<file path="src/rtl/nl_carry_pipe_pkg.sv">
// Shared sizing and nl-vector index helpers for the non-linear carry pipeline.
package nl_carry_pipe_pkg;

  localparam int unsigned DefN   = 32;
  localparam int unsigned DefSeg = 8;

  function automatic int unsigned nl_w(input int unsigned n);
    return 3 * n - 5;
  endfunction

  // Positions 1..n-2 are resolved in the pipe, seg of them per stage.
  function automatic int unsigned n_stages(input int unsigned n, input int unsigned seg);
    return (n - 2 + seg - 1) / seg;
  endfunction

  function automatic int unsigned idx_g(input int unsigned i);
    return 3 * i - 2;
  endfunction

  function automatic int unsigned idx_ac(input int unsigned i);
    return 3 * i - 1;
  endfunction

  function automatic int unsigned idx_bc(input int unsigned i);
    return 3 * i;
  endfunction

endpackage

</file>
<file path="src/rtl/nl_carry_pipe_if.sv">
// Operand input / product output handshake bundle of the non-linear carry pipeline.
interface nl_carry_pipe_if #(
  parameter int unsigned N = 32
) ();

  localparam int unsigned NlW = nl_carry_pipe_pkg::nl_w(N);

  logic           in_valid;
  logic           in_ready;
  logic [N-1:0]   in_a;
  logic [N-1:0]   in_b;
  logic           out_valid;
  logic           out_ready;
  logic [N-1:0]   out_a;
  logic [N-1:0]   out_b;
  logic [NlW-1:0] nl;

  modport master (
    output in_valid, in_a, in_b, out_ready,
    input  in_ready, out_valid, out_a, out_b, nl
  );

  modport slave (
    input  in_valid, in_a, in_b, out_ready,
    output in_ready, out_valid, out_a, out_b, nl
  );

endinterface

</file>
<file path="src/rtl/nl_carry_seg.sv">
// Combinational resolution of one carry segment: per position emits {b&c, a&c, a&b}
// (lowest position in the lowest triple) and ripples the carry as their XOR.
module nl_carry_seg #(
  parameter int unsigned Cnt = 8
) (
  input  logic [Cnt-1:0]   a_i,
  input  logic [Cnt-1:0]   b_i,
  input  logic             c_i,
  output logic [3*Cnt-1:0] nl_o,
  output logic             c_o
);

  logic [Cnt-1:0]   a_sh;
  logic [Cnt-1:0]   b_sh;
  logic [3*Cnt+2:0] tmp;
  logic             c;
  logic             g;
  logic             ac;
  logic             bc;

  // Shift-based walk keeps every select constant.
  always_comb begin
    a_sh = a_i;
    b_sh = b_i;
    c    = c_i;
    nl_o = '0;
    tmp  = '0;
    g    = 1'b0;
    ac   = 1'b0;
    bc   = 1'b0;
    for (int unsigned j = 0; j < Cnt; j++) begin
      g    = a_sh[0] & b_sh[0];
      ac   = a_sh[0] & c;
      bc   = b_sh[0] & c;
      tmp  = {bc, ac, g, nl_o};
      nl_o = tmp[3*Cnt+2:3];
      c    = g ^ ac ^ bc;
      a_sh = a_sh >> 1;
      b_sh = b_sh >> 1;
    end
    c_o = c;
  end

endmodule

</file>
<file path="src/rtl/nl_carry_pipe.sv">
// Pipelined non-linear front end: registers a/b and builds the AND-product vector nl,
// resolving SEG carry positions per stage behind a valid/ready handshake.
module nl_carry_pipe
  import nl_carry_pipe_pkg::*;
#(
  parameter int unsigned N   = DefN,
  parameter int unsigned SEG = DefSeg
) (
  input logic           clk,
  input logic           rst_n,
  input logic           flush,
  nl_carry_pipe_if.slave io
);

  localparam int unsigned STAGES = n_stages(N, SEG);
  localparam int unsigned NlW    = nl_w(N);

  logic [N-1:0]   a_q  [STAGES];
  logic [N-1:0]   b_q  [STAGES];
  logic [NlW-1:0] nl_q [STAGES];
  logic           c_q  [STAGES];
  logic           v_q  [STAGES];

  logic [STAGES-1:0] vld;
  logic [STAGES-1:0] ld;

  for (genvar k = 0; k < STAGES; k++) begin : g_stage
    localparam int unsigned Lo    = k * SEG + 1;
    localparam int unsigned Hi    = ((k + 1) * SEG < N - 2) ? (k + 1) * SEG : N - 2;
    localparam int unsigned Cnt   = Hi - Lo + 1;
    localparam int unsigned LoIdx = idx_g(Lo);
    localparam int unsigned HiIdx = idx_bc(Hi);

    logic [N-1:0]     a_src;
    logic [N-1:0]     b_src;
    logic [NlW-1:0]   nl_src;
    logic [NlW-1:0]   nl_d;
    logic [3*Cnt-1:0] seg_nl;
    logic             c_src;
    logic             c_d;
    logic             v_src;

    assign vld[k] = v_q[k];
    // A stage may load unless it and every stage downstream are full and stalled.
    assign ld[k]  = io.out_ready | ~(&vld[STAGES-1:k]);

    if (k == 0) begin : g_first
      assign a_src  = io.in_a;
      assign b_src  = io.in_b;
      assign v_src  = io.in_valid;
      assign c_src  = io.in_a[0] & io.in_b[0];
      assign nl_src = {{(NlW-1){1'b0}}, c_src};
    end else begin : g_next
      assign a_src  = a_q[k-1];
      assign b_src  = b_q[k-1];
      assign v_src  = v_q[k-1];
      assign c_src  = c_q[k-1];
      assign nl_src = nl_q[k-1];
    end

    nl_carry_seg #(
      .Cnt(Cnt)
    ) u_seg (
      .a_i  (a_src[Hi:Lo]),
      .b_i  (b_src[Hi:Lo]),
      .c_i  (c_src),
      .nl_o (seg_nl),
      .c_o  (c_d)
    );

    always_comb begin
      nl_d               = nl_src;
      nl_d[HiIdx:LoIdx]  = seg_nl;
    end

    always_ff @(posedge clk or negedge rst_n) begin
      if (!rst_n) begin
        v_q[k]  <= 1'b0;
        a_q[k]  <= '0;
        b_q[k]  <= '0;
        nl_q[k] <= '0;
        c_q[k]  <= 1'b0;
      end else begin
        if (flush) begin
          v_q[k] <= 1'b0;
        end else if (ld[k]) begin
          v_q[k] <= v_src;
        end
        if (ld[k] && v_src && !flush) begin
          a_q[k]  <= a_src;
          b_q[k]  <= b_src;
          nl_q[k] <= nl_d;
          c_q[k]  <= c_d;
        end
      end
    end
  end

  // Flush frees the whole pipe, so the operand offered that cycle is taken and dropped.
  assign io.in_ready  = ld[0] | flush;
  assign io.out_valid = v_q[STAGES-1];
  assign io.out_a     = a_q[STAGES-1];
  assign io.out_b     = b_q[STAGES-1];
  assign io.nl        = nl_q[STAGES-1];

endmodule

</file>
<file path="src/flat_wrapper.sv">
// flat-port wrapper written by rule: the top's interface ports become plain ports
module nl_carry_pipe_flat import nl_carry_pipe_pkg::*;
#(
  parameter int unsigned N   = DefN,
  parameter int unsigned SEG = DefSeg
)
  (clk, rst_n, flush, io_in_valid, io_in_a, io_in_b, io_out_ready, io_in_ready, io_out_valid, io_out_a, io_out_b, io_nl);
  nl_carry_pipe_if #(.N(N)) io_i ();
  input logic clk;
  input logic rst_n;
  input logic flush;
  input wire logic [$bits(io_i.in_valid)-1:0] io_in_valid;
  input wire logic [$bits(io_i.in_a)-1:0] io_in_a;
  input wire logic [$bits(io_i.in_b)-1:0] io_in_b;
  input wire logic [$bits(io_i.out_ready)-1:0] io_out_ready;
  output wire logic [$bits(io_i.in_ready)-1:0] io_in_ready;
  output wire logic [$bits(io_i.out_valid)-1:0] io_out_valid;
  output wire logic [$bits(io_i.out_a)-1:0] io_out_a;
  output wire logic [$bits(io_i.out_b)-1:0] io_out_b;
  output wire logic [$bits(io_i.nl)-1:0] io_nl;
  assign io_i.in_valid = io_in_valid;
  assign io_i.in_a = io_in_a;
  assign io_i.in_b = io_in_b;
  assign io_i.out_ready = io_out_ready;
  assign io_in_ready = io_i.in_ready;
  assign io_out_valid = io_i.out_valid;
  assign io_out_a = io_i.out_a;
  assign io_out_b = io_i.out_b;
  assign io_nl = io_i.nl;
  nl_carry_pipe #(.N(N), .SEG(SEG)) u_core (.clk(clk), .rst_n(rst_n), .flush(flush), .io(io_i));
endmodule
</file>
<file path="config.mk">
export PLATFORM = ihp-sg13g2
export DESIGN_NAME = nl_carry_pipe_flat
export DESIGN_NICKNAME = d
export VERILOG_FILES = /design/src/rtl/nl_carry_pipe_pkg.sv /design/src/rtl/nl_carry_pipe_if.sv /design/src/rtl/nl_carry_seg.sv /design/src/rtl/nl_carry_pipe.sv /design/src/flat_wrapper.sv
export SDC_FILE = /design/constraint.sdc
export NUM_CORES = 1
export LEC_CHECK = 0
export BUFFER_PORTS_ARGS = -buffer_cell sg13g2_buf_2
export CORE_ASPECT_RATIO = 2
export CORE_MARGIN = 35
export CORE_UTILIZATION = 42
export CTS_CLUSTER_SIZE = 5
export DETAILED_ROUTE_END_ITERATION = 12
export GPL_ROUTABILITY_DRIVEN = 0
export HOLD_SLACK_MARGIN = 0.06
export PLACE_DENSITY_LB_ADDON = 0.15
export SYNTH_ARGS = -nofsm -noshare
export SYNTH_HDL_FRONTEND = slang
export SYNTH_SLANG_ARGS = --single-unit
</file>
<file path="constraint.sdc">
create_clock -name clk -period 1.55 [get_ports clk]
set_input_delay 0.155 -clock clk [delete_from_list [all_inputs] [get_ports clk]]
set_output_delay 0.155 -clock clk [all_outputs]
set_load 0.01 [all_outputs]
</file>
<file path="ihp-sg13g2_excerpts/config.mk">
# From ihp-sg13g2/config.mk (excerpt)
# A value set with ?= is a default, which the design's own settings replace.
export DONT_USE_CELLS += \
sg13g2_lgcp_1 \
sg13g2_sighold \
sg13g2_slgcp_1 \
sg13g2_dfrbp_2
export CORE_MARGIN ?= 17.5
export PLACE_DENSITY ?= 0.65
export MIN_ROUTING_LAYER    ?= Metal2
export MAX_ROUTING_LAYER    ?= Metal5
</file>
<file path="ihp-sg13g2_excerpts/tech.lef">
# From ihp-sg13g2/lef/sg13g2_tech.lef (excerpt)
LAYER Metal1
  TYPE ROUTING ;
  DIRECTION HORIZONTAL ;
  PITCH 0.42 ;
  WIDTH 0.16 ;
END Metal1
LAYER Metal2
  TYPE ROUTING ;
  DIRECTION VERTICAL ;
  PITCH 0.48 ;
  WIDTH 0.20 ;
END Metal2
LAYER Metal3
  TYPE ROUTING ;
  DIRECTION HORIZONTAL ;
  PITCH 0.42 ;
  WIDTH 0.20 ;
END Metal3
LAYER Metal4
  TYPE ROUTING ;
  DIRECTION VERTICAL ;
  PITCH 0.48 ;
  WIDTH 0.20 ;
END Metal4
LAYER Metal5
  TYPE ROUTING ;
  DIRECTION HORIZONTAL ;
  PITCH 0.42 ;
  WIDTH 0.20 ;
END Metal5
# From ihp-sg13g2/lef/sg13g2_stdcell.lef (excerpt)
SITE CoreSite
  CLASS CORE ;
  SIZE 0.48 BY 3.78 ;
END CoreSite
</file>
<file path="ihp-sg13g2_excerpts/setRC.tcl">
# From ihp-sg13g2/setRC.tcl (excerpt)
# kohm/um and pF/um, for estimates until the routed wires are extracted.
set_layer_rc -layer Metal2 -resistance 2.53519E-03 -capacitance 1.69121E-04
set_layer_rc -layer Metal3 -resistance 1.54329E-03 -capacitance 1.82832E-04
set_layer_rc -layer Metal4 -resistance 6.31424E-04 -capacitance 1.66454E-04
set_layer_rc -layer Metal5 -resistance 6.84051E-04 -capacitance 8.57431E-05
set_wire_rc -signal -resistance 2.07259E-03 -capacitance 1.73072E-04
set_wire_rc -clock -resistance 2.48603E-03 -capacitance 1.44812E-04
</file>
<file path="ihp-sg13g2_excerpts/cells.lib">
/* Excerpt of the cell library that the flow read, with its values unchanged. It holds, for a
   selection of cell families, the type with the most instances after synthesis (run 1). It also
   covers part of the worst setup path after synthesis (run 1). Delay tables are given for some arcs
   of that path, cut to the rows and columns near its slews and loads. Of an arc's conditions, only
   those that set its delay on the path are kept. Other cells, attributes and tables are omitted. */
/* ihp-sg13g2/lib/sg13g2_stdcell_typ_1p20V_25C.lib */
library (sg13g2_stdcell_typ_1p20V_25C) {
  delay_model : table_lookup;
  capacitive_load_unit (1,pf);
  leakage_power_unit : "1pW";
  time_unit : "1ns";
  voltage_unit : "1V";
  input_threshold_pct_fall : 50;
  input_threshold_pct_rise : 50;
  nom_temperature : 25;
  nom_voltage : 1.2;
  output_threshold_pct_fall : 50;
  output_threshold_pct_rise : 50;
  slew_lower_threshold_pct_fall : 20;
  slew_lower_threshold_pct_rise : 20;
  slew_upper_threshold_pct_fall : 80;
  slew_upper_threshold_pct_rise : 80;
  operating_conditions (sg13g2_stdcell_typ_1p20V_25C) {
    process : 1;
    temperature : 25;
    voltage : 1.2;
  }
  lu_table_template (TIMING_DELAY_7x7ds1) {
    variable_1 : input_net_transition;
    variable_2 : total_output_net_capacitance;
  }
  cell (sg13g2_a21o_1) {
    area : 12.7008;
    pin (X) {
      direction : "output";
      function : "((A1*A2)+B1)";
      timing () {
        related_pin : "A2";
        timing_sense : positive_unate;
        timing_type : combinational;
        when : "!B1";
        cell_rise (TIMING_DELAY_7x7ds1) {
          index_1 ("0.0186, 0.0966, 0.174");
          index_2 ("0.001, 0.0234");
          values ( \
            "0.0846909, 0.155278", \
            "0.117911, 0.188922", \
            "0.142171, 0.214277" \
          );
        }
      }
    }
    pin (A1) {
      direction : "input";
      capacitance : 0.00271758;
    }
    pin (A2) {
      direction : "input";
      capacitance : 0.00280734;
    }
    pin (B1) {
      direction : "input";
      capacitance : 0.00263163;
    }
  }
  cell (sg13g2_and3_1) {
    area : 12.7008;
    pin (X) {
      direction : "output";
      function : "(A*B*C)";
      timing () {
        related_pin : "C";
        timing_sense : positive_unate;
        timing_type : combinational;
        cell_rise (TIMING_DELAY_7x7ds1) {
          index_1 ("0.0186, 0.0966");
          index_2 ("0.001, 0.0234");
          values ( \
            "0.102966, 0.178324", \
            "0.132, 0.208011" \
          );
        }
      }
    }
    pin (A) {
      direction : "input";
      capacitance : 0.00253572;
    }
    pin (B) {
      direction : "input";
      capacitance : 0.00251441;
    }
    pin (C) {
      direction : "input";
      capacitance : 0.00252248;
    }
  }
  cell (sg13g2_buf_1) {
    area : 7.2576;
    pin (X) {
      direction : "output";
      function : "A";
      timing () {
        related_pin : "A";
        timing_sense : positive_unate;
        timing_type : combinational;
        cell_rise (TIMING_DELAY_7x7ds1) {
          index_1 ("0.0186, 0.0966");
          index_2 ("0.001, 0.0234");
          values ( \
            "0.0497009, 0.115315", \
            "0.0829743, 0.149228" \
          );
        }
      }
    }
    pin (A) {
      direction : "input";
      capacitance : 0.00226339;
    }
  }
  cell (sg13g2_buf_2) {
    area : 9.072;
    pin (X) {
      direction : "output";
      function : "A";
      timing () {
        related_pin : "A";
        timing_sense : positive_unate;
        timing_type : combinational;
        cell_rise (TIMING_DELAY_7x7ds1) {
          index_1 ("0.0186, 0.0966, 0.174");
          index_2 ("0.001, 0.0468, 0.078");
          values ( \
            "0.0560683, 0.126202, 0.169967", \
            "0.0935084, 0.164723, 0.20844", \
            "0.117733, 0.190429, 0.234213" \
          );
        }
      }
    }
    pin (A) {
      direction : "input";
      capacitance : 0.00261926;
    }
  }
  cell (sg13g2_dfrbpq_1) {
    area : 48.9888;
    cell_leakage_power : 510.516;
    pin (Q) {
      direction : "output";
      function : "IQ";
      timing () {
        related_pin : "CLK";
        timing_sense : non_unate;
        timing_type : rising_edge;
        cell_rise (TIMING_DELAY_7x7ds1) {
          index_1 ("0.0186, 0.0966, 0.174");
          index_2 ("0.001, 0.0234");
          values ( \
            "0.156312, 0.221556", \
            "0.193883, 0.259702", \
            "0.219552, 0.28525" \
          );
        }
      }
    }
    pin (CLK) {
      direction : "input";
      capacitance : 0.00276968;
    }
    pin (D) {
      direction : "input";
      capacitance : 0.00141962;
    }
    pin (RESET_B) {
      direction : "input";
      capacitance : 0.00508666;
    }
    ff (IQ,IQN) {
      clear : "RESET_B'";
      clocked_on : "CLK";
      next_state : "D";
    }
  }
  cell (sg13g2_mux2_1) {
    area : 18.144;
    cell_leakage_power : 246.339;
    pin (X) {
      direction : "output";
      function : "(!S*A0)+(S*A1)";
    }
    pin (A0) {
      direction : "input";
      capacitance : 0.00278055;
    }
    pin (A1) {
      direction : "input";
      capacitance : 0.00288461;
    }
    pin (S) {
      direction : "input";
      capacitance : 0.00505031;
    }
  }
  cell (sg13g2_mux2_2) {
    area : 19.9584;
    pin (X) {
      direction : "output";
      function : "(!S*A0)+(S*A1)";
      timing () {
        related_pin : "S";
        timing_sense : negative_unate;
        timing_type : combinational;
        when : "(A0 * !A1)";
        cell_fall (TIMING_DELAY_7x7ds1) {
          index_1 ("0.0966, 0.174, 0.3294");
          index_2 ("0.001, 0.0468");
          values ( \
            "0.193317, 0.272163", \
            "0.214624, 0.293276", \
            "0.245266, 0.323874" \
          );
        }
      }
    }
    pin (A0) {
      direction : "input";
      capacitance : 0.00277208;
    }
    pin (A1) {
      direction : "input";
      capacitance : 0.00287527;
    }
    pin (S) {
      direction : "input";
      capacitance : 0.00504218;
    }
  }
  cell (sg13g2_nor2b_2) {
    area : 12.7008;
    pin (Y) {
      direction : "output";
      function : "!(A+!B_N)";
      timing () {
        related_pin : "B_N";
        timing_sense : positive_unate;
        timing_type : combinational;
        cell_rise (TIMING_DELAY_7x7ds1) {
          index_1 ("0.0186, 0.0966");
          index_2 ("0.001, 0.0468");
          values ( \
            "0.0785573, 0.213982", \
            "0.116584, 0.252127" \
          );
        }
      }
    }
    pin (A) {
      direction : "input";
      capacitance : 0.00567165;
    }
    pin (B_N) {
      direction : "input";
      capacitance : 0.00268047;
    }
  }
  cell (sg13g2_o21ai_1) {
    area : 9.072;
    cell_leakage_power : 126.64;
    pin (Y) {
      direction : "output";
      function : "!((A1+A2)*B1)";
    }
    pin (A1) {
      direction : "input";
      capacitance : 0.00337155;
    }
    pin (A2) {
      direction : "input";
      capacitance : 0.0033406;
    }
    pin (B1) {
      direction : "input";
      capacitance : 0.00320963;
    }
  }
}
</file>
* Yosys cells after proc, flatten, opt, wreduce, memory -nomap -nowiden
Cells that the tools add are included.
** Operators by class
- Muxes and demuxes :: 8
- Reduce and logical (&&, ||, !) cells :: 16
- Bitwise gates (word level) :: 158
** Operators with widths (number)
- bitwise AND 1 bit :: 91
- bitwise XOR 1 bit :: 58
- logical AND 1 bit :: 8
- 2-to-1 mux 1 bit :: 8
- nonzero test 2 bit :: 4
- OR 1 bit :: 5
- inverter 1 bit :: 4
- AND reduction 4 bit :: 1
- AND reduction 3 bit :: 1
- AND reduction 2 bit :: 1
- logical NOT 1 bit :: 1
** Storage, ports and cells
- Logic and storage cells :: 201
- Register bits :: 501

* Logic depth before layout (Yosys ltp)
Gate-level depths: netlist (run 1).
- Depth in word-level cells :: 25
- Gate-level depth with buffers :: 9
- Depth with buffers taken out :: 7

* Modules after synthesis
A second synthesis (run 1) with hierarchy kept.
** Unflattened totals
- Cells, all modules :: 1307
- Area, all modules :: 37042.3 um^2
** Modules (own cells, without submodules)
- nl_carry_pipe :: times used 1, area each 34961.7 um^2, cells an instance 1075
- nl_carry_seg (u_core.g_stage[0].u_seg ...) :: times used 3, area each 558.7 um^2, cells an instance 63
- nl_carry_seg (u_core.g_stage[3].u_seg) :: times used 1, area each 404.6 um^2, cells an instance 43

* Worst setup path after synthesis (run 1)
OpenSTA, ideal clock, no wires.
- Path kind :: register -> register
- Start :: reg u_core.v_q (netlist bit u_core.io.out_valid)
- End :: reg u_core.b_q (netlist bit u_core.g_stage[1].b_src[0])
- Path slack :: 0.271 ns
- Arrival :: 1.156 ns
- Stages on the path, launching flop included :: 8
- Buffers on the path :: 3
- Required time :: 1.427 ns
- Path through :: dfrbpq_1 -> nor2b_2 -> and3_1 -> buf_1 -> a21o_1 -> buf_2 -> buf_2 -> mux2_2
** On the way
- Cells in the longest elaborated chain, start to end :: 5
** Ends and longest elaborated chain
- start, declared :: RTL line nl_carry_pipe.sv:22 : logic v_q [STAGES];
- start signal, assigned by index :: RTL line nl_carry_pipe.sv:87 : v_q[k] <= v_src;
- AND reduction 4 bit :: RTL line nl_carry_pipe.sv:45 : assign ld[k] = io.out_ready | ~(&vld[STAGES-1:k]);
- inverter 1 bit :: RTL line nl_carry_pipe.sv:45
- OR 1 bit :: RTL line nl_carry_pipe.sv:45
- logical AND 1 bit (2 in series) :: RTL line nl_carry_pipe.sv:89 : if (ld[k] && v_src && !flush) begin
- end signal, assigned by index :: RTL line nl_carry_pipe.sv:91 : b_q[k] <= b_src;
- end, declared :: RTL line nl_carry_pipe.sv:19 : logic [N-1:0] b_q [STAGES];
No other way between the ends.
A chain may end at the register's enable or synchronous reset.

* Worst setup path in the final report (run 1)
- Start :: in io_in_b[0]
- End :: reg u_core.nl_q (netlist bit u_core.g_stage[1].nl_src[23])
** On the way
- Cells in the longest elaborated chain, start to end :: 23
- Elaborated cells between the ends (all ways) :: 30
** Ends and longest elaborated chain
- start, declared :: RTL line flat_wrapper.sv:14 : input wire logic [$bits(io_i.in_b)-1:0] io_in_b;
- bitwise AND 1 bit * :: RTL line nl_carry_pipe.sv:51 : assign c_src = io.in_a[0] & io.in_b[0];
- bitwise AND 1 bit :: RTL line nl_carry_seg.sv:33 : ac = a_sh[0] & c;
- bitwise XOR 1 bit :: RTL line nl_carry_seg.sv:37 : c = g ^ ac ^ bc;
- bitwise XOR 1 bit * :: RTL line nl_carry_seg.sv:37
- bitwise AND 1 bit :: RTL line nl_carry_seg.sv:33
- bitwise XOR 1 bit :: RTL line nl_carry_seg.sv:37
- bitwise XOR 1 bit * :: RTL line nl_carry_seg.sv:37
- bitwise AND 1 bit :: RTL line nl_carry_seg.sv:33
- [7 not listed]
- bitwise XOR 1 bit * :: RTL line nl_carry_seg.sv:37
- bitwise AND 1 bit :: RTL line nl_carry_seg.sv:33
- bitwise XOR 1 bit :: RTL line nl_carry_seg.sv:37
- bitwise XOR 1 bit * :: RTL line nl_carry_seg.sv:37
- bitwise AND 1 bit :: RTL line nl_carry_seg.sv:33
- bitwise XOR 1 bit :: RTL line nl_carry_seg.sv:37
- bitwise XOR 1 bit * :: RTL line nl_carry_seg.sv:37
- bitwise AND 1 bit * :: RTL line nl_carry_seg.sv:33
- end signal, assigned by index :: RTL line nl_carry_pipe.sv:92 : nl_q[k] <= nl_d;
- end, declared :: RTL line nl_carry_pipe.sv:20 : logic [NlW-1:0] nl_q [STAGES];
Mark *: on every way between the ends. The rest lies on a longest branch, timed or not.

* Cells and area after synthesis (run 1), for the excerpt's cell types
** Instances and area
- dfrbpq_1 :: number 501, total area 24543.4 um^2
- mux2_1 :: number 346, total area 6277.8 um^2
- o21ai_1 :: number 159, total area 1442.4 um^2
- buf_1 :: number 59, total area 428.2 um^2
- buf_2 :: number 34, total area 308.4 um^2
- a21o_1 :: number 13, total area 165.1 um^2
- mux2_2 :: number 2, total area 39.9 um^2
- and3_1 :: number 2, total area 25.4 um^2
- nor2b_2 :: number 1, total area 12.7 um^2
- other types (19) :: number 340, total area 2730.3 um^2
- total :: number 1457, total area 35973.8 um^2

* Slew, load and delay along the worst setup path after synthesis (run 1)
OpenSTA, ideal clock, no wires.
** Launch
- Path kind :: register -> register
- Clock arrival at the launching flip-flop :: 0.0000 ns
** Arc by arc
- dfrbpq_1 :: pins CLK -> Q, edges rise -> rise, slew at the input 0.0000 ns, load 0.0127 pF, arc delay 0.1814 ns, arrival at the output 0.1814 ns
- nor2b_2 :: pins B_N -> Y, edges rise -> rise, slew at the input 0.0622 ns, load 0.0170 pF, arc delay 0.1472 ns, arrival at the output 0.3286 ns
- and3_1 :: pins C -> X, edges rise -> rise, slew at the input 0.0882 ns, load 0.0023 pF, arc delay 0.1333 ns, arrival at the output 0.4619 ns
- buf_1 :: pins A -> X, edges rise -> rise, slew at the input 0.0301 ns, load 0.0171 pF, arc delay 0.1019 ns, arrival at the output 0.5639 ns
- a21o_1 :: pins A2 -> X, edges rise -> rise, slew at the input 0.0790 ns, load 0.0027 pF, arc delay 0.1157 ns, arrival at the output 0.6795 ns
- buf_2 :: pins A -> X, edges rise -> rise, slew at the input 0.0279 ns, load 0.0359 pF, arc delay 0.1141 ns, arrival at the output 0.7936 ns
- buf_2 :: pins A -> X, edges rise -> rise, slew at the input 0.0831 ns, load 0.0510 pF, arc delay 0.1639 ns, arrival at the output 0.9575 ns
- mux2_2 :: pins S -> X, edges rise -> fall, slew at the input 0.1128 ns, load 0.0014 pF, arc delay 0.1985 ns, arrival at the output 1.1560 ns
** End of the path
- Arrival :: 1.1560 ns
- Required time :: 1.4271 ns
- Path slack :: 0.2710 ns

==> results_tabular.tex, run 1 <==
\begin{tabular}{lr}
\hline
Metric & Value \\
\hline
\multicolumn{2}{l}{\textbf{Clock tree}} \\
Worst-skew pair later-pin latency & 330 ps \\
Clock buffer depth & 3 \\
Post-CTS Setup Repair Bufs & 0 \\
Sink count of the clock tree & about 500 \\
CTS tree & built \\
Root buffer selected by CTS & buf\_16 \\
Cts bufs inserted & 118 \\
Post-CTS clock slew at the launch and capture registers of the worst setup and hold paths & roughly 20 ps \\
Clock H-tree levels & 4 \\
\multicolumn{2}{l}{\textbf{Placement}} \\
Detailed placement HPWL & around 56000 um \\
Count of input and output buffers & between 200 and 250 \\
Instance area after placement & between 0.03 and 0.04 mm\^{}2 \\
\multicolumn{2}{l}{\textbf{Worst setup path}} \\
Launch point of the worst path & io\_in\_b[0] \\
Reg-to-reg setup timing slack & roughly 120 ps \\
Most repeated library cell on the critical path & o21ai\_1 \\
End of the worst register-to-register path & u\_core.g\_stage[3].c\_src\$\_DFFE\_PN0P\_ \\
Sort of element at the end of the critical path & flop \\
Critical path destination & u\_core.g\_stage[1].nl\_src[23]\$\_DFFE\_PN0P\_ \\
Largest stage delay on the critical path & 360 ps \\
Category of the critical setup timing path & in2reg \\
Kind of start point of the critical path & input port \\
Cell chain of the critical path & dlygate4sd3\_1 -> buf\_2 -> and2\_1 -> a221oi\_1 -> a21oi\_2 -> nor2\_2 -> o21ai\_1 -> a22oi\_1 -> o21ai\_1 \\
Reg2reg start & u\_core.g\_stage[2].a\_src[21]\$\_DFFE\_PN0P\_ \\
Depth of the most critical reg-to-reg path & 8 \\
Data required time at the worst endpoint & 1760 ps \\
Worst endpoint data arrival time & 1700 ps \\
Largest fanout on the critical path & 5 \\
Critical Path Slowest Stage Cell & dlygate4sd3\_1 \\
\multicolumn{2}{l}{\textbf{Floorplanning}} \\
Die ar. & about 0.13 mm\^{}2 \\
Effective utilization at floorplan & 42.6\% \\
Ports placed on the boundary & $\sim$230 \\
Tapcells inserted & 0 \\
X dimension of the die & 277 um \\
Number of rows in the core area & between 100 and 150 \\
Area of the placeable core & 0.0845 mm\^{}2 \\
Die height & 484 um \\
\multicolumn{2}{l}{\textbf{Job}} \\
Max-capacitance violation count & 0 \\
\multicolumn{2}{l}{\textbf{Route}} \\
Post-route DRC & 0 \\
Per-cell via count in the routed design & 6.16 \\
Metal4 layer wire length in the routed design & 729 um \\
Via count of the routed design & $\sim$12000 \\
First-iteration detailed-routing DRC count & 494 \\
Number of antenna-violating nets in the routed design & 0 \\
TritonRoute pass-1 iters & 4 \\
Detail Route Metal3 WL & 31700 um \\
Metal2 wire length & 40100 um \\
WL final & 72500 um \\
Drt wl/cell & between 30 and 40 um \\
\multicolumn{2}{l}{\textbf{Synth}} \\
Number of synthesis warnings & 1 \\
Share of Yosys cell area claimed by the top area cell type & 68.2\% \\
Largest area contributor in the netlist & dfrbpq\_1 \\
Top-count cell post-synth & dfrbpq\_1 \\
Net count after synthesis & 1526 \\
Synth top area cells & dfrbpq\_1 (68\%), mux2\_1 (17\%), o21ai\_1 (4.0\%), nand2\_1 (2.5\%), buf\_1 (1.2\%) \\
Commonest cells post-synth & dfrbpq\_1 (501), mux2\_1 (346), o21ai\_1 (159) \\
Number of synthesized register bits & roughly 500 \\
Avg Cell Area, Syn & 24.7 um\^{}2 \\
Cell Area, Synth & 0.0360 mm\^{}2 \\
Ys flop type & dfrbpq\_1 \\
Gate count of the mapped netlist & approximately 1500 \\
Count of distinct cell types in the synthesized netlist & 28 \\
Share of the yosys chip area belonging to registers & 68.2\% \\
\multicolumn{2}{l}{\textbf{STA}} \\
Worst slew margin relative to its limit & 88.2\% \\
Number of setup violations in the final report & 0 \\
Hold Vio Cnt, Final & 0 \\
Final TNS setup & 0 ps \\
RSZ-0062 raised after global routing & no \\
Clk\_skew & 7.37 ps \\
Post-layout minimum cycle time & approximately 1500 ps \\
Highest attainable clock frequency & roughly 0.67 GHz \\
Max-slew violation total from the final report & 0 \\
Transition at the pin with the smallest max-transition slack & 295 ps \\
Number of max-fanout violations in the final report & 1 \\
Post-route clock period utilization & $\sim$96\% \\
\multicolumn{2}{l}{\textbf{Run status}} \\
Result of the run & complete, but fails checks \\
Failing checks & fanout limit \\
\multicolumn{2}{l}{\textbf{Cells and area}} \\
Antenna diode count & 0 \\
Fraction of layout instances using a drive strength above 1 & 22.0\% \\
Number of fillers in the final layout & 4205 \\
Relative area change from synthesis to final layout & 28.9\% \\
Final instance area & 0.0464 mm\^{}2 \\
\# nets final & 2071 \\
\multicolumn{2}{l}{\textbf{Power}} \\
Largest voltage drop on the vdd net & 29300 uV \\
Final Power & 44.3 mW \\
Leakage power figure & 2810 nW \\
Power per Cell Area & between 900 and 1000 mW/mm\^{}2 \\
\multicolumn{2}{l}{\textbf{Worst hold path}} \\
Classification of the worst-slack hold path & reg2reg \\
\multicolumn{2}{l}{\textbf{Global route}} \\
Pin count of the biggest net entering global routing & 17 \\
Initial antenna violation count & 0 \\
Global-route wire length before repair & roughly 110000 um \\
Total gr overflow & 0 \\
Aggregate global-route resource usage & 7.04\% \\
Vias in the first global route & 13700 \\
\hline
\end{tabular}
[layer usage]
layer | part of all wire (%) | vias up | track usage (%)
Metal5 | 0.019 | - | 0
Metal4 | 1.0 | 2 | 0
Metal3 | 44 | 99 | 11.0
Metal2 | 55 | 5720 | 17.8
Metal1 | - | 6572 | -
[worst max-delay path, delay by kind of cell]
family,cells,cell delay [ps]
buffers and inverters,2,440
AOI/OAI and AO/OA,5,840
and+or+nand+nor,2,270
[logic make-up after synthesis]
| family | count (synthesis) | share of synthesized area, % |
|---|---|---|
| and+or+nand+nor | 247 | 5.62 |
| muxes | 348 | 17.6 |
| buffers and inverters | 160 | 3.24 |
| AOI/OAI and AO/OA | 201 | 5.35 |
| DFF | 501 | 68.2 |
[power by group]
| group | switching, mW | internal (mW) |
|---|---|---|
| clock | 4.66 | 12.1 |
| sequential | 1.31 | 22.0 |
| combinational | 1.93 | 2.35 |
| total | 7.91 | 36.4 |
[cell type report]
cell class | count | area [um^2] | area share (%)
Timing Repair Buffer | 523 | 5330 | 11.5
Sequential cell | 501 | 24500 | 52.9
Multi-Input combinational cell | 796 | 10300 | 22.2
Clock inverter | 1 | 5.44 | 0.0117
Clock buffer | 130 | 5880 | 12.7
Inverter | 62 | 337 | 0.728
[through the flow]
step / cells / worst slack [ps] / util [%] / hold WS, ps
after global routing: 2013 / 8.42 / 54.9 / 259
final: 2013 / 55.5 / 54.9 / 274
after CTS: 2013 / 85.1 / 54.9 / 268
after global placement: 1814 / 103 / 46.6 / 271
after floorplan: 1457 / 271 / - / 251
after detailed placement: 1814 / 80.4 / 46.6 / 275
[worst min path at each step]
| stage | start | end | slack, ps | depth (start not counted) |
|---|---|---|---|---|
| final | u_core.g_stage[2].a_src[30]$_DFFE_PN0P_ | u_core.g_stage[3].a_src[30]$_DFFE_PN0P_ | 270 | 2 |
| after global routing | rst_n | u_core.g_stage[3].nl_src[4]$_DFFE_PN0P_ | 260 | 2 |
| after CTS | rst_n | u_core.g_stage[3].nl_src[4]$_DFFE_PN0P_ | 270 | 2 |
| after detailed placement | u_core.io.out_b[30]$_DFFE_PN0P_ | u_core.io.out_b[30]$_DFFE_PN0P_ | 280 | 2 |
| after global placement | u_core.io.nl[65]$_DFFE_PN0P_ | u_core.io.nl[65]$_DFFE_PN0P_ | 270 | 2 |
| after floorplan | rst_n | u_core.g_stage[1].a_src[0]$_DFFE_PN0P_ | 250 | 0 |
[cell usage in the layout (no fill, tap or decap), types with 5 or more instances in the layout]
cell type	n
nor2_1	23
a22oi_1	9
nand3_1	42
inv_1	63
nand4_1	5
a221oi_1	6
and2_1	17
nand2_1	122
nor3_1	9
buf_1	150
buf_16	129
or2_1	5
nor2b_1	7
buf_2	272
a21o_1	13
a21oi_1	13
buf_8	21
dlygate4sd3_1	68
nand2b_1	8
buf_4	13
o21ai_1	159
dfrbpq_1	501
mux2_1	346
[flip-flops by register name, summed over array words and instances, names as in the netlist, 3 cells and up]
name,count
u_core.io.nl,91
u_core.g_stage.a_src,96
u_core.io.out_a,32
u_core.g_stage.v_src,3
u_core.g_stage.b_src,96
u_core.g_stage.c_src,3
u_core.io.out_b,32
u_core.g_stage.nl_src,147
[what timing repair did]
| item | CTS | global route |
|---|---|---|
| hold buffers | 68 | 0 |
| endpoints found under the hold margin | 86 | 0 |
| resized for setup | 0 | 1 |
| endpoints found under the setup margin | 0 | 2 |
Note: power is estimated with default switching activity, not from simulation.
==> run 2: changes to the inputs <==
Settings changed: TNS_END_PERCENT set to 1.
Clock period 1.55 ns to 1.5 ns, I/O delays scaled along.
==> results_tabular.tex, run 2 (synthesized netlist as in run 1, its figures left out) <==
\begin{tabular}{lr}
\hline
Metric & Value \\
\hline
\multicolumn{2}{l}{\textbf{Clock tree}} \\
CTS tree & built (unchanged) \\
Sink count of the clock tree & 501 (unchanged) \\
Clock buffer depth & 3 (unchanged) \\
Worst-skew pair later-pin latency & 340 ps (was 330 ps) \\
Post-CTS clock slew at the launch and capture registers of the worst setup and hold paths & 20 ps (about the same) \\
Clock H-tree levels & 4 (unchanged) \\
Post-CTS Setup Repair Bufs & 0 (unchanged) \\
Cts bufs inserted & 118 (unchanged) \\
Root buffer selected by CTS & buf\_16 (unchanged) \\
\multicolumn{2}{l}{\textbf{STA}} \\
Number of max-fanout violations in the final report & 1 (unchanged) \\
Clk\_skew & 7.25 ps (was 7.37 ps) \\
PnR worst setup slack & 56.2 ps (was 55.5 ps) \\
Transition at the pin with the smallest max-transition slack & 421 ps (was 295 ps) \\
Post-layout minimum cycle time & 1440 ps \\
Worst slew margin relative to its limit & 83.2\% (was 88.2\%) \\
Number of setup violations in the final report & 0 (unchanged) \\
Hold Vio Cnt, Final & 0 (unchanged) \\
RSZ-0062 raised after global routing & no (unchanged) \\
Highest attainable clock frequency & 0.693 GHz \\
Max-slew violation total from the final report & 0 (unchanged) \\
Post-route clock period utilization & 96.3\% \\
Final TNS setup & 0 ps (unchanged) \\
\multicolumn{2}{l}{\textbf{Global route}} \\
Vias in the first global route & 13700 (about the same) \\
Total gr overflow & 0 (unchanged) \\
Global-route wire length before repair & 107000 um (about the same) \\
Initial antenna violation count & 0 (unchanged) \\
Aggregate global-route resource usage & 7.07\% (was 7.04\%) \\
Pin count of the biggest net entering global routing & 17 (unchanged) \\
\multicolumn{2}{l}{\textbf{Cells and area}} \\
Max reg flops & 147 (unchanged) \\
Area of combinational cells with multiple inputs & 0.0103 mm\^{}2 (about the same) \\
Number of cells in the finished layout apart from fillers & 2036 (was 2013) \\
Fraction of layout instances using a drive strength above 1 & 21.8\% (was 22.0\%) \\
Most common cell after layout, fill and taps aside & dfrbpq\_1 (unchanged) \\
FF/Latch Area & 0.0245 mm\^{}2 (unchanged) \\
Commonest non-fill, non-tap cells in the layout & dfrbpq\_1 (501), mux2\_1 (346), buf\_2 (273) (was dfrbpq\_1 (501), mux2\_1 (346), buf\_2 (272)) \\
Relative area change from synthesis to final layout & 29.5\% (was 28.9\%) \\
Final design utilization & 55.1\% (was 54.9\%) \\
\# nets final & 2094 (was 2071) \\
Number of fillers in the final layout & 4198 (was 4205) \\
Antenna diode count & 0 (unchanged) \\
\multicolumn{2}{l}{\textbf{Power}} \\
Part of the total power dissipated in sequential elements & 52.5\% (was 52.6\%) \\
Clk pwr share & 37.7\% (was 37.8\%) \\
Relative contribution of combinational cells to total power & 9.7\% (about the same) \\
Final Power & 45.8 mW (was 44.3 mW) \\
Net Sw Power & 8.21 mW (was 7.91 mW) \\
Leakage power figure & 2800 nW (was 2810 nW) \\
Switching share of power & 17.9\% (was 17.8\%) \\
Largest voltage drop on the vdd net & 13400 uV (was 29300 uV) \\
Cell internal pwr & 37.6 mW (was 36.4 mW) \\
Power per Cell Area & 984 mW/mm\^{}2 (was 956 mW/mm\^{}2) \\
\multicolumn{2}{l}{\textbf{Worst setup path}} \\
Critical Path Slowest Stage Cell & dlygate4sd3\_1 (unchanged) \\
Largest fanout on the critical path & 5 (unchanged) \\
Cell chain of the critical path & dlygate4sd3\_1 -> buf\_2 -> or2\_1 -> a221oi\_1 -> a21oi\_2 -> nor2\_2 -> o21ai\_1 -> nand4\_1 -> nand4\_1 (was dlygate4sd3\_1 -> buf\_2 -> and2\_1 -> a221oi\_1 -> a21oi\_2 -> nor2\_2 -> o21ai\_1 -> a22oi\_1 -> o21ai\_1) \\
End of the worst register-to-register path & u\_core.g\_stage[1].nl\_src[22]\$\_DFFE\_PN0P\_ (was u\_core.g\_stage[3].c\_src\$\_DFFE\_PN0P\_) \\
Sort of element at the end of the critical path & flop (unchanged) \\
Family with the most delay on the worst path & compound AO/OA/AOI/OAI gates (unchanged) \\
Category of the critical setup timing path & in2reg (unchanged) \\
Largest stage delay on the critical path & 360 ps (about the same) \\
Worst endpoint data arrival time & 1640 ps (was 1700 ps) \\
Kind of start point of the critical path & input port (unchanged) \\
Depth of the most critical reg-to-reg path & 7 (was 8) \\
Reg2reg start & u\_core.io.out\_valid\$\_DFFE\_PN0P\_ (was u\_core.g\_stage[2].a\_src[21]\$\_DFFE\_PN0P\_) \\
Most repeated library cell on the critical path & nand4\_1 (was o21ai\_1) \\
Critical path buffers and inverters & 2 (unchanged) \\
Data required time at the worst endpoint & 1690 ps (was 1760 ps) \\
Launch point of the worst path & io\_in\_b[1] (was io\_in\_b[0]) \\
Reg-to-reg setup timing slack & 110 ps (was 120 ps) \\
\multicolumn{2}{l}{\textbf{Job}} \\
Max-capacitance violation count & 0 (unchanged) \\
\multicolumn{2}{l}{\textbf{Floorplanning}} \\
Ports placed on the boundary & 226 (unchanged) \\
Area of the placeable core & 0.0845 mm\^{}2 (unchanged) \\
Die ar. & 0.134 mm\^{}2 (unchanged) \\
X dimension of the die & 277 um (unchanged) \\
Number of rows in the core area & 108 (unchanged) \\
Tapcells inserted & 0 (unchanged) \\
Die height & 484 um (unchanged) \\
Effective utilization at floorplan & 42.6\% (unchanged) \\
\multicolumn{2}{l}{\textbf{Placement}} \\
Placed cells & 1837 (was 1814) \\
Worst-case setup slack after placement & 30.9 ps (was 80.4 ps) \\
Count of input and output buffers & 225 (unchanged) \\
Detailed placement HPWL & 56400 um (about the same) \\
\multicolumn{2}{l}{\textbf{Route}} \\
Via count of the routed design & 12500 (was 12400) \\
First-iteration detailed-routing DRC count & 350 (was 494) \\
Number of antenna-violating nets in the routed design & 0 (unchanged) \\
WL final & 72900 um (was 72500 um) \\
Per-cell via count in the routed design & 6.13 (was 6.16) \\
Metal4 layer wire length in the routed design & 942 um (was 729 um) \\
Post-route DRC & 0 (unchanged) \\
Detail Route Metal3 WL & 31500 um (was 31700 um) \\
Metal2 wire length & 40500 um (was 40100 um) \\
TritonRoute pass-1 iters & 4 (unchanged) \\
Drt wl/cell & 35.8 um (was 36.0 um) \\
\multicolumn{2}{l}{\textbf{Run status}} \\
Failing checks & fanout limit (unchanged) \\
Result of the run & complete, but fails checks (unchanged) \\
\multicolumn{2}{l}{\textbf{Worst hold path}} \\
Classification of the worst-slack hold path & in2async (was reg2reg) \\
\hline
\end{tabular}
[run 2: cell types whose count changed in the layout (fill, tap and decap cells not counted), sizes merged]
cell  delta
buf     +23
[run 2: worst max-delay path by stage]
stage | endpoint | slack, ps | depth (start not counted)
final | u_core.g_stage[1].c_src$_DFFE_PN0P_ | 60 | 9
after global routing | u_core.g_stage[2].nl_src[4]$_DFFE_PN0P_ | 0.3 | 8
after CTS | u_core.g_stage[1].nl_src[22]$_DFFE_PN0P_ | 20 | 7
after detailed placement | u_core.g_stage[1].c_src$_DFFE_PN0P_ | 30 | 8
after global placement | u_core.g_stage[1].nl_src[23]$_DFFE_PN0P_ | 90 | 8
after floorplan | u_core.g_stage[1].b_src[0]$_DFFE_PN0P_ | 220 | 7
[run 2: cell type report]
cell class	instances	area share (%)
Multi-Input combinational cell	796	22.1
Sequential cell	501	52.7
Timing Repair Buffer	546	11.9
Clock inverter	1	0.0117
Clock buffer	130	12.6
Inverter	62	0.725
[run 2: what timing repair did]
| action | in CTS | in global routing |
|---|---|---|
| hold endpoints to repair | 86 | 0 |
| hold buffers | 68 | 0 |
| gates resized for setup | 0 | 3 |
| endpoints found under the setup margin | 0 | 7 |
[run 2: power by group through the flow]
stage                     Clock [mW]  Combinational [mW]  Sequential [mW]
after floorplan                    0                2.34             23.9
after global placement             0                4.39             24.2
after detailed placement           0                4.45             24.3
after CTS                       17.4                4.59             24.2
after global routing            18.0                4.96             24.4
final                           17.3                4.45             24.1
[run 2: metrics by stage]
stage / hold slack (ps) / instance area [um^2]
after floorplan: 246 / 36000
after global routing: 190 / 46600
final: 234 / 46600
after CTS: 196 / 46600
after detailed placement: 276 / 39600
after global placement: 271 / 39600
[run 2: per-layer routing]
| metal | vias to the layer above | part of all wire [%] | track usage (%) |
|---|---|---|---|
| Metal3 | 115 | 43 | 10.9 |
| Metal4 | 0 | 1.3 | 0 |
| Metal1 | 6634 | - | - |
| Metal2 | 5741 | 56 | 18.0 |
| Metal5 | - | 0 | 0 |
==> run 3: changes to the inputs <==
Settings changed: ABC_AREA set to 1.
==> results_tabular.tex, run 3 <==
\begin{tabular}{lr}
\hline
Metric & Value \\
\hline
\multicolumn{2}{l}{\textbf{Run status}} \\
Result of the run & complete, but fails checks (unchanged) \\
Failing checks & fanout limit (unchanged) \\
\multicolumn{2}{l}{\textbf{Floorplanning}} \\
X dimension of the die & 276 um (was 277 um) \\
Die ar. & 0.133 mm\^{}2 (was 0.134 mm\^{}2) \\
Area of the placeable core & 0.0839 mm\^{}2 (was 0.0845 mm\^{}2) \\
Die height & 482 um (was 484 um) \\
Number of rows in the core area & 108 (unchanged) \\
Ports placed on the boundary & 226 (unchanged) \\
Effective utilization at floorplan & 42.4\% (was 42.6\%) \\
Tapcells inserted & 0 (unchanged) \\
\multicolumn{2}{l}{\textbf{Synth}} \\
Commonest cells post-synth & dfrbpq\_1 (501), o21ai\_1 (252), nand2\_1 (250) (was dfrbpq\_1 (501), mux2\_1 (346), o21ai\_1 (159)) \\
Share of the yosys chip area belonging to registers & 68.9\% (was 68.2\%) \\
Avg Cell Area, Syn & 20.5 um\^{}2 (was 24.7 um\^{}2) \\
Gate count of the mapped netlist & 1738 (was 1457) \\
Largest area contributor in the netlist & dfrbpq\_1 (unchanged) \\
Net count after synthesis & 1807 (was 1526) \\
Number of synthesis warnings & 1 (unchanged) \\
Top-count cell post-synth & dfrbpq\_1 (unchanged) \\
Cell Area, Synth & 0.0356 mm\^{}2 (was 0.0360 mm\^{}2) \\
Synth top area cells & dfrbpq\_1 (69\%), mux2\_1 (6.7\%), o21ai\_1 (6.4\%), nand2\_1 (5.1\%), a21oi\_1 (3.4\%) (was dfrbpq\_1 (68\%), mux2\_1 (17\%), o21ai\_1 (4.0\%), nand2\_1 (2.5\%), buf\_1 (1.2\%)) \\
Share of Yosys cell area claimed by the top area cell type & 68.9\% (was 68.2\%) \\
Ys flop type & dfrbpq\_1 (unchanged) \\
Number of synthesized register bits & 501 (unchanged) \\
Count of distinct cell types in the synthesized netlist & 23 (was 28) \\
\multicolumn{2}{l}{\textbf{Route}} \\
Number of antenna-violating nets in the routed design & 0 (unchanged) \\
Detail Route Metal3 WL & 31900 um (was 31500 um) \\
Metal2 wire length & 42100 um (was 40500 um) \\
Via count of the routed design & 13900 (was 12500) \\
WL final & 74800 um (was 72900 um) \\
Drt wl/cell & 31.7 um (was 35.8 um) \\
First-iteration detailed-routing DRC count & 581 (was 350) \\
Metal4 layer wire length in the routed design & 787 um (was 942 um) \\
Post-route DRC & 0 (unchanged) \\
TritonRoute pass-1 iters & 5 (was 4) \\
Per-cell via count in the routed design & 5.86 (was 6.13) \\
\multicolumn{2}{l}{\textbf{Worst setup path}} \\
Kind of start point of the critical path & flop (was input port) \\
Data required time at the worst endpoint & 1710 ps (was 1690 ps) \\
Launch point of the worst path & u\_core.g\_stage[2].c\_src\$\_DFFE\_PN0P\_ (was io\_in\_b[1]) \\
Category of the critical setup timing path & reg2reg (was in2reg) \\
Depth of the most critical reg-to-reg path & 16 (was 7) \\
Critical Path Slowest Stage Cell & dfrbpq\_1 (was dlygate4sd3\_1) \\
Total number of cells along the worst setup path & 16 (was 9) \\
Largest stage delay on the critical path & 220 ps (was 360 ps) \\
Cell chain of the critical path & a21oi\_1 -> nor2b\_2 -> o21ai\_1 -> nand2\_2 -> o21ai\_1 -> nand2\_2 -> o21ai\_1 -> nand2\_2 -> o21ai\_1 -> nand2\_2 -> o21ai\_1 -> nand2\_2 -> o21ai\_1 -> nand2\_2 -> nand2\_1 -> nand3\_1 (was dlygate4sd3\_1 -> buf\_2 -> or2\_1 -> a221oi\_1 -> a21oi\_2 -> nor2\_2 -> o21ai\_1 -> nand4\_1 -> nand4\_1) \\
Worst endpoint data arrival time & 1690 ps (was 1640 ps) \\
Reg2reg start & u\_core.g\_stage[2].c\_src\$\_DFFE\_PN0P\_ (was u\_core.io.out\_valid\$\_DFFE\_PN0P\_) \\
Largest fanout on the critical path & 4 (was 5) \\
Family with the most delay on the worst path & simple AND/OR/NAND/NOR gates (was compound AO/OA/AOI/OAI gates) \\
Critical path buffers and inverters & 0 (was 2) \\
Sort of element at the end of the critical path & flop (unchanged) \\
\multicolumn{2}{l}{\textbf{Power}} \\
Final Power & 45.3 mW (was 45.8 mW) \\
Switching share of power & 18.4\% (was 17.9\%) \\
Net Sw Power & 8.34 mW (was 8.21 mW) \\
Clk pwr share & 38.2\% (was 37.7\%) \\
Leakage power figure & 2730 nW (was 2800 nW) \\
Part of the total power dissipated in sequential elements & 51.7\% (was 52.5\%) \\
Cell internal pwr & 36.9 mW (was 37.6 mW) \\
Power per Cell Area & 969 mW/mm\^{}2 (was 984 mW/mm\^{}2) \\
Largest voltage drop on the vdd net & 14300 uV (was 13400 uV) \\
Relative contribution of combinational cells to total power & 10.1\% (was 9.7\%) \\
\multicolumn{2}{l}{\textbf{Cells and area}} \\
Number of cells in the finished layout apart from fillers & 2364 (was 2036) \\
Relative area change from synthesis to final layout & 31.3\% (was 29.5\%) \\
Antenna diode count & 0 (unchanged) \\
\# nets final & 2422 (was 2094) \\
Most common cell after layout, fill and taps aside & dfrbpq\_1 (unchanged) \\
Final design utilization & 55.7\% (was 55.1\%) \\
Max reg flops & 147 (unchanged) \\
Fraction of layout instances using a drive strength above 1 & 20.4\% (was 21.8\%) \\
Commonest non-fill, non-tap cells in the layout & dfrbpq\_1 (498), buf\_2 (281), o21ai\_1 (252) (was dfrbpq\_1 (501), mux2\_1 (346), buf\_2 (273)) \\
\multicolumn{2}{l}{\textbf{Clock tree}} \\
Cts bufs inserted & 118 (unchanged) \\
Clock buffer depth & 3 (unchanged) \\
Clock H-tree levels & 4 (unchanged) \\
Root buffer selected by CTS & buf\_16 (unchanged) \\
Worst-skew pair later-pin latency & 340 ps (about the same) \\
Post-CTS clock slew at the launch and capture registers of the worst setup and hold paths & 20 ps (about the same) \\
Sink count of the clock tree & 501 (unchanged) \\
CTS tree & built (unchanged) \\
\multicolumn{2}{l}{\textbf{STA}} \\
RSZ-0062 raised after global routing & yes (was no) \\
Post-layout minimum cycle time & 1480 ps (was 1440 ps) \\
PnR worst setup slack & 23.7 ps (was 56.2 ps) \\
Number of setup violations in the final report & 0 (unchanged) \\
Highest attainable clock frequency & 0.677 GHz (was 0.693 GHz) \\
Clk\_skew & 11.0 ps (was 7.25 ps) \\
Number of max-fanout violations in the final report & 1 (unchanged) \\
Hold Vio Cnt, Final & 0 (unchanged) \\
Max-slew violation total from the final report & 0 (unchanged) \\
Worst slew margin relative to its limit & 88.7\% (was 83.2\%) \\
Post-route clock period utilization & 98.4\% (was 96.3\%) \\
Transition at the pin with the smallest max-transition slack & 284 ps (was 421 ps) \\
Final TNS setup & 0 ps (unchanged) \\
\multicolumn{2}{l}{\textbf{Placement}} \\
Detailed placement HPWL & 57900 um (was 56400 um) \\
Placed cells & 2160 (was 1837) \\
Worst-case setup slack after placement & -68.2 ps (was 30.9 ps) \\
Count of input and output buffers & 225 (unchanged) \\
\multicolumn{2}{l}{\textbf{Job}} \\
Max-capacitance violation count & 0 (unchanged) \\
\multicolumn{2}{l}{\textbf{Global route}} \\
Global-route wire length before repair & 111000 um (was 107000 um) \\
Vias in the first global route & 14800 (was 13700) \\
Pin count of the biggest net entering global routing & 17 (unchanged) \\
Total gr overflow & 0 (unchanged) \\
Initial antenna violation count & 0 (unchanged) \\
Aggregate global-route resource usage & 7.33\% (was 7.07\%) \\
\multicolumn{2}{l}{\textbf{Worst hold path}} \\
Classification of the worst-slack hold path & in2async (unchanged) \\
\hline
\end{tabular}
==> run 3: timing repair <==
item                       4_1_cts  5_1_grt
resized for setup                1        8
pin swaps                        3        7
hold buffers                    70        0
hold endpoints to repair        93        0
setup buffers                    0        3
setup endpoints to repair        2       56
==> run 3: cell families (layout without fill, tap and decap cells) <==
logic type / Yosys count / after routing / share of synthesized area (%)
mux: 132 / 132 / 6.73
simple gates: 437 / 437 / 9.39
buf+inv: 272 / 898 / 4.73
compound gates: 396 / 396 / 10.2
flops: 501 / 501 / 68.9
==> run 3: power groups by stage <==
stage | Sequential [mW] | Clock [mW] | Combinational (mW)
2_1_floorplan | 23.4 | 0 | 1.98
3_5_place_dp | 23.6 | 0 | 4.59
5_1_grt | 23.7 | 18.0 | 5.21
6_report | 23.4 | 17.3 | 4.57
3_3_place_gp | 23.5 | 0 | 4.53
4_1_cts | 23.5 | 17.4 | 4.75
==> run 3: per-layer routing <==
| layer | vias up | GRT usage, % | share of wire (%) |
|---|---|---|---|
| Metal4 | 0 | 0.0128 | 1.1 |
| Metal3 | 104 | 11.1 | 43 |
| Metal5 | - | 0 | 0 |
| Metal2 | 6346 | 19.0 | 56 |
| Metal1 | 7401 | - | - |
==> run 3: cell type report <==
class / instances / area [um^2]
flip-flops and latches: 501 / 24500
multi-input cells: 965 / 9390
fillers: 4281 / 37100
inverters: 180 / 1010
repair buffers: 587 / 5920
clock inverters: 1 / 5.44
clock buffers: 130 / 5880
==> run 3: through the flow <==
stage               hold WS (ps)  instance area, um^2
finish                       119                46700
global route                61.4                46700
CTS                         64.5                46700
detailed placement           280                39700
global placement             278                39700
floorplan                    247                35600
==> run 3: path summary, 6_finish.rpt <==
| check | end | slack [ps] |
|---|---|---|
| min | u_core.g_stage[3].a_src[12]$_DFFE_PN0P_ | 120 |
| min in group clk | u_core.g_stage[3].nl_src[42]$_DFFE_PN0P_ | 280 |
| max reg2reg | u_core.g_stage[3].c_src$_DFFE_PN0P_ | 20 |
| max | u_core.g_stage[3].c_src$_DFFE_PN0P_ | 20 |
| max in group asynchronous | u_core.g_stage[2].nl_src[8]$_DFFE_PN0P_ | 790 |
| min reg2reg | u_core.g_stage[3].nl_src[42]$_DFFE_PN0P_ | 280 |
